==> config.mk <==
export PLATFORM = asap7
export DESIGN_NAME = serial_adder
export DESIGN_NICKNAME = d
export VERILOG_FILES = /design/src/rtl/serial_adder.sv
export SDC_FILE = /design/constraint.sdc
export NUM_CORES = 1
export LEC_CHECK = 0
export BUFFER_PORTS_ARGS = -buffer_cell BUFx2_ASAP7_75t_R
export CORE_AREA = 1 1 8.5 8.7
export CORNER = TC
export CTS_CLUSTER_DIAMETER = 30
export DETAILED_ROUTE_END_ITERATION = 10
export DIE_AREA = 0 0 9.5 9.7
export PLACE_DENSITY = 0.75
export SYNTH_ARGS = -nofsm -noshare
export SYNTH_HDL_FRONTEND = slang
export SYNTH_SLANG_ARGS = --single-unit
==> constraint.sdc <==
# times in ps, capacitances in fF
create_clock -name clk -period 275 [get_ports clk]
set_input_delay 27.5 -clock clk [delete_from_list [all_inputs] [get_ports clk]]
set_output_delay 27.5 -clock clk [all_outputs]
set_load 2 [all_outputs]
==> src/rtl/serial_adder.sv <==
// Bit-serial adder: one full-adder cell and a carry flop add two WIDTH-bit operands LSB first.
// Define SERIAL_ADDER_SUB_EN to add a 'sub' port that turns the operation into a - b.
module serial_adder #(
  parameter int WIDTH = 8
) (
  input  logic             clk,
  input  logic             rst_n,
  input  logic             start,
`ifdef SERIAL_ADDER_SUB_EN
  input  logic             sub,
`endif
  input  logic [WIDTH-1:0] a,
  input  logic [WIDTH-1:0] b,
  input  logic             cin,
  output logic             busy,
  output logic             done,
  output logic [WIDTH-1:0] sum,
  output logic             cout
);

  localparam int CW = $clog2(WIDTH + 1);
  localparam logic [CW-1:0] CNT_LAST = CW'(WIDTH);

  typedef enum logic {IDLE, RUN} state_t;

  state_t           state_q, state_d;
  logic [WIDTH-1:0] a_sh_q, a_sh_d;
  logic [WIDTH-1:0] b_sh_q, b_sh_d;
  logic [WIDTH-1:0] res_q, res_d;
  logic [WIDTH-1:0] sum_q, sum_d;
  logic             carry_q, carry_d;
  logic             cout_q, cout_d;
  logic             done_q, done_d;
  logic [CW-1:0]    cnt_q, cnt_d;
  logic [CW-1:0]    cnt_inc;
  logic             bit_s, bit_c, last_bit;
  logic [WIDTH-1:0] b_load;
  logic             carry_load;

`ifdef SERIAL_ADDER_SUB_EN
  // Subtraction is a + ~b + 1, so cin is replaced by a forced carry of 1.
  assign b_load     = sub ? ~b : b;
  assign carry_load = sub ? 1'b1 : cin;
`else
  assign b_load     = b;
  assign carry_load = cin;
`endif

  assign bit_s    = a_sh_q[0] ^ b_sh_q[0] ^ carry_q;
  assign bit_c    = (a_sh_q[0] & b_sh_q[0]) | (a_sh_q[0] & carry_q) | (b_sh_q[0] & carry_q);
  assign cnt_inc  = cnt_q + CW'(1);
  assign last_bit = (cnt_inc == CNT_LAST);

  always_ff @(posedge clk or negedge rst_n) begin
    if (!rst_n) begin
      state_q <= IDLE;
    end else begin
      state_q <= state_d;
    end
  end

  always_comb begin
    state_d = state_q;
    case (state_q)
      IDLE: if (start) state_d = RUN;
      RUN:  if (last_bit) state_d = IDLE;
      default: state_d = IDLE;
    endcase
  end

  always_comb begin
    busy = (state_q == RUN);
    done = done_q;
    sum  = sum_q;
    cout = cout_q;
  end

  // The result register fills from the MSB, so after WIDTH shifts bit 0 holds the LSB.
  always_comb begin
    a_sh_d  = a_sh_q;
    b_sh_d  = b_sh_q;
    res_d   = res_q;
    carry_d = carry_q;
    cnt_d   = cnt_q;
    sum_d   = sum_q;
    cout_d  = cout_q;
    done_d  = 1'b0;
    case (state_q)
      IDLE: begin
        if (start) begin
          a_sh_d  = a;
          b_sh_d  = b_load;
          carry_d = carry_load;
          cnt_d   = '0;
        end
      end
      RUN: begin
        a_sh_d   = a_sh_q >> 1;
        b_sh_d   = b_sh_q >> 1;
        carry_d  = bit_c;
        res_d    = res_q >> 1;
        res_d[WIDTH-1] = bit_s;
        cnt_d    = cnt_inc;
        if (last_bit) begin
          sum_d  = res_d;
          cout_d = bit_c;
          done_d = 1'b1;
        end
      end
      default: ;
    endcase
  end

  always_ff @(posedge clk or negedge rst_n) begin
    if (!rst_n) begin
      a_sh_q  <= '0;
      b_sh_q  <= '0;
      res_q   <= '0;
      sum_q   <= '0;
      carry_q <= 1'b0;
      cout_q  <= 1'b0;
      done_q  <= 1'b0;
      cnt_q   <= '0;
    end else begin
      a_sh_q  <= a_sh_d;
      b_sh_q  <= b_sh_d;
      res_q   <= res_d;
      sum_q   <= sum_d;
      carry_q <= carry_d;
      cout_q  <= cout_d;
      done_q  <= done_d;
      cnt_q   <= cnt_d;
    end
  end

endmodule

==> qor.yml, run 1 <==
outcome:
  status: "completed"
die:
  die_y_microns: 9.70
  die_area_sq_um: 92.2
  die_x_microns: 9.50
  start_util: 0.488
  std_cell_rows: 28
  num_io_pins: 31
  core_sq_um: 56.3
timing:
  drv_slew: 0
  final_hold_viol_count: 0
  setup_viol: 0
  timing.final.crit_period_ps: 258
  finalSetupTns_ps: 0
  rsz0062_at_grt: "no"
  fin_hold_ws_ps: 1.78
  fmax_mhz: 3870
  clock_skew_ps: 3.82
  slew_headroom: 0.482
  fin_ws_ps: 16.7
  tightest_slew_ps: 166
  period_share: 0.939
setup_path:
  cp-end-kind: "output port"
  slowest_delay_ps: 78
  path_class: "reg -> out"
  reg2reg_setup_slack_ps: 40
  cp_data_arrival_time_ps: 231
  startpoint_type: "flip-flop"
  cp_data_required_time_ps: 248
  crit_fanout: 19
  cp-startpoint: "busy$_DFF_PN0_"
  reg2reg_depth: 3
  r2r-start: "busy$_DFF_PN0_"
  r2r_end: "sum[1]$_DFFE_PN0P_"
  crit_slowest_cell: "DFFASRHQNx1"
  cp_cell_sequence: "INVx3 -> BUFx6f -> BUFx2"
placed_design:
  numPortBuffers: 30
  dp.final_hpwl_microns: 328
  post_dp_cell_area_sq_um: 32.5
  place.gp.congestion: 0.519
  post-place-ws_ps: 52.2
  dp.cells: 287
power_and_ir_drop:
  power.share.sequential: 0.462
  p_leak_nw: 20.8
  powerDensity_nw_per_um2: 22900
  p_int_uw: 468
  clockPowerShare: 0.093
  power_frac_comb: 0.446
  power_switching_uw: 291
  p_sw_frac: 0.383
  irDropWorstVdd_mv: 4.86
  totalPowerFinal_uw: 759
layout:
  num-fill-cells: 320
  postLayoutCellArea_sq_um: 33.1
  layoutNonFillerInstCount: 296
  area.growth.synth_to_final_pct: 20.6
  seqCellArea_sq_um: 14.8
  utilization: 0.588
  final_layout_size_suffix_gt1_frac: 0.317
  multiInputGateArea_sq_um: 10.6
  antenna_cells: 0
  nNetsFinal: 262
cts:
  clk_path_buf_depth: 2
  numCtsBuffers: 5
  numClockSinks: 39
  root_buffer: "BUFx2"
  htree_levels: 2
  cts_tree: "done"
  clkTransAtPathRegs_ps: 31
  clock_latency_ps: 51
yosys:
  netlist_instances: 168
  yosys.area.top_type: "DFFASRHQNx1"
  yosysSeqAreaShare: 0.538
  syn_avg_cell_area_sq_um: 0.164
  synth-seq-cells: 39
  ys_types: 24
  synth_area_leaders: "DFFASRHQNx1 54%, AOI21x1 13%, OA211x2 6.8%, NAND2x1 5.7%, AND4x1 3.3%"
  syn_area_sq_um: 27.5
  synth_top_area_share: 0.538
  yosys_warnings: 1
hold_path:
  worstHoldPathType: "in -> async"
route:
  drt-vias-per-instance: 5.82
  drc: 0
  avgRoutedWirePerCell_microns: 1.51
  drt_iter0_markers: 51
  drt_pass1_iterations: 3
  wirelength_microns: 447
  vias: 1722
  ant_nets: 0
global_route:
  overflow: 0
  grtUsageTotal: 0.0659
  grt_pass1_vias: 1738
  grt_pass1_wl_microns: 780
  grt_max_degree: 40
run:
  cap_violations: 0
power groups by stage:
stage | clock network, mW | registers [mW] | logic, mW
global route | 0.0765 | 0.357 | 0.358
CTS | 0.0721 | 0.352 | 0.336
detailed placement | 0 | 0.357 | 0.335
global placement | 0 | 0.357 | 0.330
floorplan | 0 | 0.346 | 0.287
finish | 0.0705 | 0.350 | 0.338
layout by cell type (no fill, tap or decap):
master and instances:
AND2x2 7, AND3x1 2, AND4x1 9, AO21x1 2
AO31x2 1, AOI21x1 30, BUFx2 38, BUFx3 6
BUFx6f 2, DFFASRHQNx1 39, FAx1 1, INVx1 17
INVx3 1, NAND2x1 18, NOR2x1 1, NOR3x1 1
OA211x2 16, OA21x2 2, OAI21x1 1, OR2x2 1
OR3x1 3, OR5x1 1, TIEHIx1 39, XNOR2x2 2
cells in the mapped netlist, drive strengths merged:
library cell and n:
AND4 9, AND2 7, AOI21 30, INV 18
FA 1, OR5 1, NOR3 1, AO21 2
DFFASRHQN 39, OA21 2, XNOR2 2, NAND2 18
TIEHI 1, AO31 1, OR2 1, OA211 16
OAI21 1, BUF 12, AND3 2, OR3 3
NOR2 1
repair_timing:
action | in CTS | in global routing
gates resized for setup | 0 | 1
endpoints found under the hold margin | 1 | 1
setup endpoints to repair | 0 | 1
hold buffers | 1 | 1
setup buffers | 0 | 1
layer usage:
metal	GRT usage	vias to the layer above	share of wire	routed length, microns
M7	0	-	0	0
M4	0.0333	12	0.10	45
M6	0	0	0	0
M5	0.0184	0	0.027	12
M1	-	671	-	-
M3	0.134	82	0.51	230
M2	0.137	957	0.36	159
flip-flops by register name, indices dropped and copies added, names as in the netlist:
name	cells
res_q	7
cout	1
b_sh_q	8
done	1
carry_q	1
busy	1
cnt_q	4
sum	8
a_sh_q	8
layout make-up:
class                           count  area share
Sequential cell                    39       0.446
Multi-Input combinational cell     98       0.320
Timing Repair Buffer               40      0.0950
Tie cell                           39      0.0515
Tap cell                           56      0.0493
Inverter                           18      0.0246
Clock buffer                        6      0.0132
worst max path at each step:
| stage | slack (ps) | cells past startpoint | end |
|---|---|---|---|
| after floorplan | 81 | 3 | cout$_DFFE_PN0P_ |
| after global placement | 55 | 2 | sum[1]$_DFFE_PN0P_ |
| after detailed placement | 52 | 2 | sum[5]$_DFFE_PN0P_ |
| after CTS | 3 | 3 | busy |
| after global routing | 8 | 3 | busy |
| final | 17 | 3 | busy |
cell families after synthesis:
logic type	Yosys count	synth area share
adders and majority gates	1	0.00743
AOI/OAI and AO/OA	52	0.222
xor gates and xnor gates	2	0.0117
and+or+nand+nor	43	0.145
DFF	39	0.538
other	1	0.00159
buffers and inverters	30	0.0738
worst max-delay path: cells and delay by family (launching register included):
kind / cells / cell delay [ps]
buffers and inverters: 3 / 94
DFF: 1 / 78
No activity file was read; power rests on OpenSTA's default activity.
==> run 2: changes to the inputs <==
--- a/config.mk
+++ b/config.mk
@@ -7,3 +7,2 @@
 export LEC_CHECK = 0
-export BUFFER_PORTS_ARGS = -buffer_cell BUFx2_ASAP7_75t_R
 export CORE_AREA = 1 1 8.5 8.7
@@ -13,3 +12,5 @@
 export DIE_AREA = 0 0 9.5 9.7
-export PLACE_DENSITY = 0.75
+export DONT_BUFFER_PORTS = 1
+export PLACE_DENSITY = 0.7
+export SLEW_MARGIN = 20
 export SYNTH_ARGS = -nofsm -noshare
==> constraint.sdc (replaced) <==
# times in ps, capacitances in fF
create_clock -name clk -period 275 [get_ports clk]
set_input_delay 55 -clock clk [delete_from_list [all_inputs] [get_ports clk]]
set_output_delay 55 -clock clk [all_outputs]
set_load 2 [all_outputs]
==> qor.yml, run 2 (synthesis gave the netlist of run 1 again) <==
outcome:
  status: "completed"
cts:
  htree_levels: 2
  clkTransAtPathRegs_ps: 35
  numClockSinks: 39
  cts_tree: "done"
  numCtsBuffers: 5
  root_buffer: "BUFx2"
  clk_path_buf_depth: 2
  clock_latency_ps: 53
route:
  avgRoutedWirePerCell_microns: 1.67
  vias: 1648
  drc: 0
  wirelength_microns: 443
  drt-vias-per-instance: 6.22
  drt_pass1_iterations: 3
  ant_nets: 0
  drt_iter0_markers: 71
hold_path:
  whs_path_depth: 1
  worstHoldPathType: "in -> reg"
  whs_endpoint: "busy$_DFF_PN0_"
  min_from: "start"
setup_path:
  cp-end-kind: "output port"
  r2r_end: "sum[2]$_DFFE_PN0P_"
  r2r-start: "busy$_DFF_PN0_"
  cp_data_required_time_ps: 220
  crit_fanout: 25
  reg2reg_setup_slack_ps: 41
  reg2reg_depth: 3
  cp_data_arrival_time_ps: 210
  startpoint_type: "flip-flop"
  path_class: "reg -> out"
run:
  cap_violations: 0
layout:
  nNetsFinal: 229
  final_cell_mix: "39 x DFFASRHQNx1, 39 x TIEHIx1, 30 x AOI21x1"
  area.growth.synth_to_final_pct: 13.5
  antenna_cells: 0
  num-fill-cells: 300
  final_layout_size_suffix_gt1_frac: 0.215
global_route:
  grt_pass1_wl_microns: 744
  grt_util_m2: 0.125
  grt_use_m3: 0.128
  grtUsageTotal: 0.0622
  grt_use_m4: 0.0338
  top_usage_layer: "M3"
  overflow: 0
  grt_max_degree: 40
  grt_pass1_vias: 1606
die:
  std_cell_rows: 28
  die_x_microns: 9.50
  die_y_microns: 9.70
  num_io_pins: 31
  start_util: 0.488
  die_area_sq_um: 92.2
  core_sq_um: 56.3
timing:
  fmax_mhz: 3770
  final_hold_viol_count: 0
  timing.final.crit_period_ps: 265
  slew_headroom: 0.454
  period_share: 0.965
  fin_ws_ps: 9.55
  fin_hold_ws_ps: 6.00
  tightest_slew_ps: 175
  setup_viol: 0
  finalSetupTns_ps: 0
  rsz0062_at_grt: "no"
  drv_slew: 0
  clock_skew_ps: 4.98
power_and_ir_drop:
  p_leak_nw: 19.1
  irDropWorstVdd_mv: 5.29
  powerDensity_nw_per_um2: 24800
placed_design:
  place.gp.congestion: 0.495
  post-place-ws_ps: 52.4
  numPortBuffers: 0
  dp.final_hpwl_microns: 327
## run 2: per-stage QoR
| stage | area, sq um | cells | utilization | power [mW] |
|---|---|---|---|---|
| 4_1_cts | 31.1 | 264 | 0.552 | 0.774 |
| 2_1_floorplan | 29.1 | 206 | - | 0.633 |
| 3_5_place_dp | 30.0 | 255 | 0.533 | 0.656 |
| 3_3_place_gp | 30.0 | 255 | 0.533 | 0.648 |
| 6_report | 31.2 | 265 | 0.554 | 0.773 |
| 5_1_grt | 31.2 | 265 | 0.554 | 0.801 |
## run 2: worst max path at each step
stage	endpoint	from	slack, ps
3_3_place_gp	sum[0]$_DFFE_PN0P_	cnt_q[0]$_DFFE_PN0P_	57
6_report	busy	busy$_DFF_PN0_	10
4_1_cts	busy	busy$_DFF_PN0_	3
5_1_grt	busy	busy$_DFF_PN0_	3
3_5_place_dp	sum[2]$_DFFE_PN0P_	cnt_q[0]$_DFFE_PN0P_	52
2_1_floorplan	busy	busy$_DFF_PN0_	69
## run 2: worst max-delay path, stage by stage (launching register included)
cell	delay, ps
DFFASRHQNx1	79
INVx3	31
BUFx6f	40
## run 2: area by class of cell
class / instances / area (sq um) / area share
clock buffer: 8 / 0.977 / 0.0313
sequential: 39 / 14.8 / 0.474
timing repair buffer: 7 / 0.656 / 0.0210
inverter: 18 / 0.816 / 0.0262
tap: 56 / 1.63 / 0.0524
tie: 39 / 1.71 / 0.0547
multi-input combinational: 98 / 10.6 / 0.340
## run 2: timing repair
| action | in CTS | in global routing |
|---|---|---|
| resized for setup | 1 | 0 |
| setup buffers | 0 | 1 |
| gates cloned | 0 | 0 |
| hold endpoints to repair | 39 | 0 |
| setup endpoints to repair | 1 | 1 |
| hold buffers | 1 | 0 |
## run 2: report_power, final
part | internal (mW) | switching (mW)
Combinational | 0.138 | 0.165
Sequential | 0.283 | 0.0672
Clock | 0.0640 | 0.0550
Total | 0.485 | 0.288
## run 2: per-layer routing
layer  vias up  routed length [microns]  share of wire
M7           -                        0              0
M6           0                        0              0
M5           0                       14          0.032
M4          13                       44          0.099
M3          97                      231           0.52
M2         931                      153           0.35
M1         607                        -              -
==> run 3: changes to the inputs <==
Settings changed: SETUP_SLACK_MARGIN set to 20.0.
==> qor.yml, run 3 (synthesis gave the netlist of run 1 again) <==
outcome:
  status: "completed"
cts:
  clkTransAtPathRegs_ps: 34
  cts_tree: "done"
  numCtsBuffers: 5
  numClockSinks: 39
  clk_path_buf_depth: 2
  root_buffer: "BUFx2"
  clock_latency_ps: 54
  htree_levels: 2
layout:
  antenna_cells: 0
  final_layout_size_suffix_gt1_frac: 0.219
  num-fill-cells: 302
  area.growth.synth_to_final_pct: 14.1
  final_cell_mix: "39 x DFFASRHQNx1, 39 x TIEHIx1, 30 x AOI21x1"
  nNetsFinal: 230
global_route:
  grt_pass1_wl_microns: 751
  grt_pass1_vias: 1598
  grt_max_degree: 40
  grtUsageTotal: 0.0628
  overflow: 0
setup_path:
  crit_fanout: 25
  cp_data_arrival_time_ps: 181
  r2r_end: "sum[2]$_DFFE_PN0P_"
  path_class: "reg -> out"
  startpoint_type: "flip-flop"
  reg2reg_depth: 3
  r2r-start: "busy$_DFF_PN0_"
  cp-end-kind: "output port"
  cp_data_required_time_ps: 220
  reg2reg_setup_slack_ps: 44
route:
  drt_pass1_iterations: 4
  drt_iter0_markers: 50
  drc: 0
  wirelength_microns: 445
  avgRoutedWirePerCell_microns: 1.67
  ant_nets: 0
  drt-vias-per-instance: 6.22
  vias: 1654
die:
  start_util: 0.488
  core_sq_um: 56.3
  die_y_microns: 9.70
  die_area_sq_um: 92.2
  die_x_microns: 9.50
  num_io_pins: 31
  std_cell_rows: 28
placed_design:
  numPortBuffers: 0
  dp.final_hpwl_microns: 327
  place.gp.congestion: 0.495
timing:
  period_share: 0.859
  final_hold_viol_count: 0
  tightest_slew_ps: 165
  fmax_mhz: 4230
  timing.final.crit_period_ps: 236
  finalSetupTns_ps: 0
  drv_slew: 0
  rsz0062_at_grt: "no"
  clock_skew_ps: 5.09
  slew_headroom: 0.485
  setup_viol: 0
power_and_ir_drop:
  p_leak_nw: 19.4
  totalPowerFinal_uw: 779
  irDropWorstVdd_mv: 4.92
  powerDensity_nw_per_um2: 24900
hold_path:
  whs_endpoint: "busy$_DFF_PN0_"
  min_from: "start"
  worstHoldPathType: "in -> reg"
  whs_path_depth: 1
run:
  cap_violations: 0
==> run 3: changes by cell type in the layout (fill, tap and decap cells not counted) <==
cell | before | now
BUFx6f | 1 | 0
BUFx10 | 3 | 4
BUFx3 | 5 | 6
==> run 3: stage by stage <==
step            util  setup slack, ps  instance area (sq um)  hold WS (ps)  instances
5_1_grt        0.556             32.5                   31.3         0.574        266
3_5_place_dp   0.533             52.4                   30.0          34.7        255
6_report       0.556             38.7                   31.3          6.06        266
3_3_place_gp   0.533             56.8                   30.0          34.9        255
2_1_floorplan      -             69.1                   29.1          33.8        206
4_1_cts        0.556             41.3                   31.3          2.75        266
==> run 3: repair_timing <==
item,CTS,global route
resized for setup,2,0
endpoints found under the hold margin,39,0
setup endpoints to repair,1,0
setup buffers,2,0
hold buffers,1,0
==> run 3: per-layer routing <==
| metal | GRT usage | wire length (microns) | up-vias |
|---|---|---|---|
| M1 | - | - | 609 |
| M2 | 0.126 | 153 | 934 |
| M3 | 0.129 | 233 | 98 |
| M4 | 0.0338 | 43 | 13 |
| M5 | 0.0180 | 13 | 0 |
| M6 | 0 | 0 | 0 |
| M7 | 0 | 0 | - |
==> run 3: worst max path at each step <==
| stage | to | depth (start not counted) | slack (ps) | start |
|---|---|---|---|---|
| 2_1_floorplan | busy | 3 | 69 | busy$_DFF_PN0_ |
| 3_3_place_gp | sum[0]$_DFFE_PN0P_ | 2 | 57 | cnt_q[0]$_DFFE_PN0P_ |
| 3_5_place_dp | sum[2]$_DFFE_PN0P_ | 2 | 52 | cnt_q[0]$_DFFE_PN0P_ |
| 4_1_cts | busy | 2 | 41 | busy$_DFF_PN0_ |
| 5_1_grt | busy | 2 | 32 | busy$_DFF_PN0_ |
| 6_report | busy | 2 | 39 | busy$_DFF_PN0_ |
==> run 3: final cells by class <==
type,instances,area [sq um],area share
clock buffers,8,0.977,0.0312
inverters,18,0.816,0.0261
multi-input cells,98,10.6,0.339
flip-flops and latches,39,14.8,0.472
well taps,56,1.63,0.0521
tie cells,39,1.71,0.0544
repair buffers,8,0.802,0.0256
==> run 3: critical path, stage by stage (launching register included) <==
cell	delay, ps
DFFASRHQNx1	77
INVx3	15
BUFx10	33
==> run 3: power by group <==
| group | leakage (nW) | internal, mW | switching [mW] |
|---|---|---|---|
| registers | 6.87 | 0.283 | 0.0668 |
| logic | 11.3 | 0.144 | 0.167 |
| clock network | 1.26 | 0.0640 | 0.0547 |
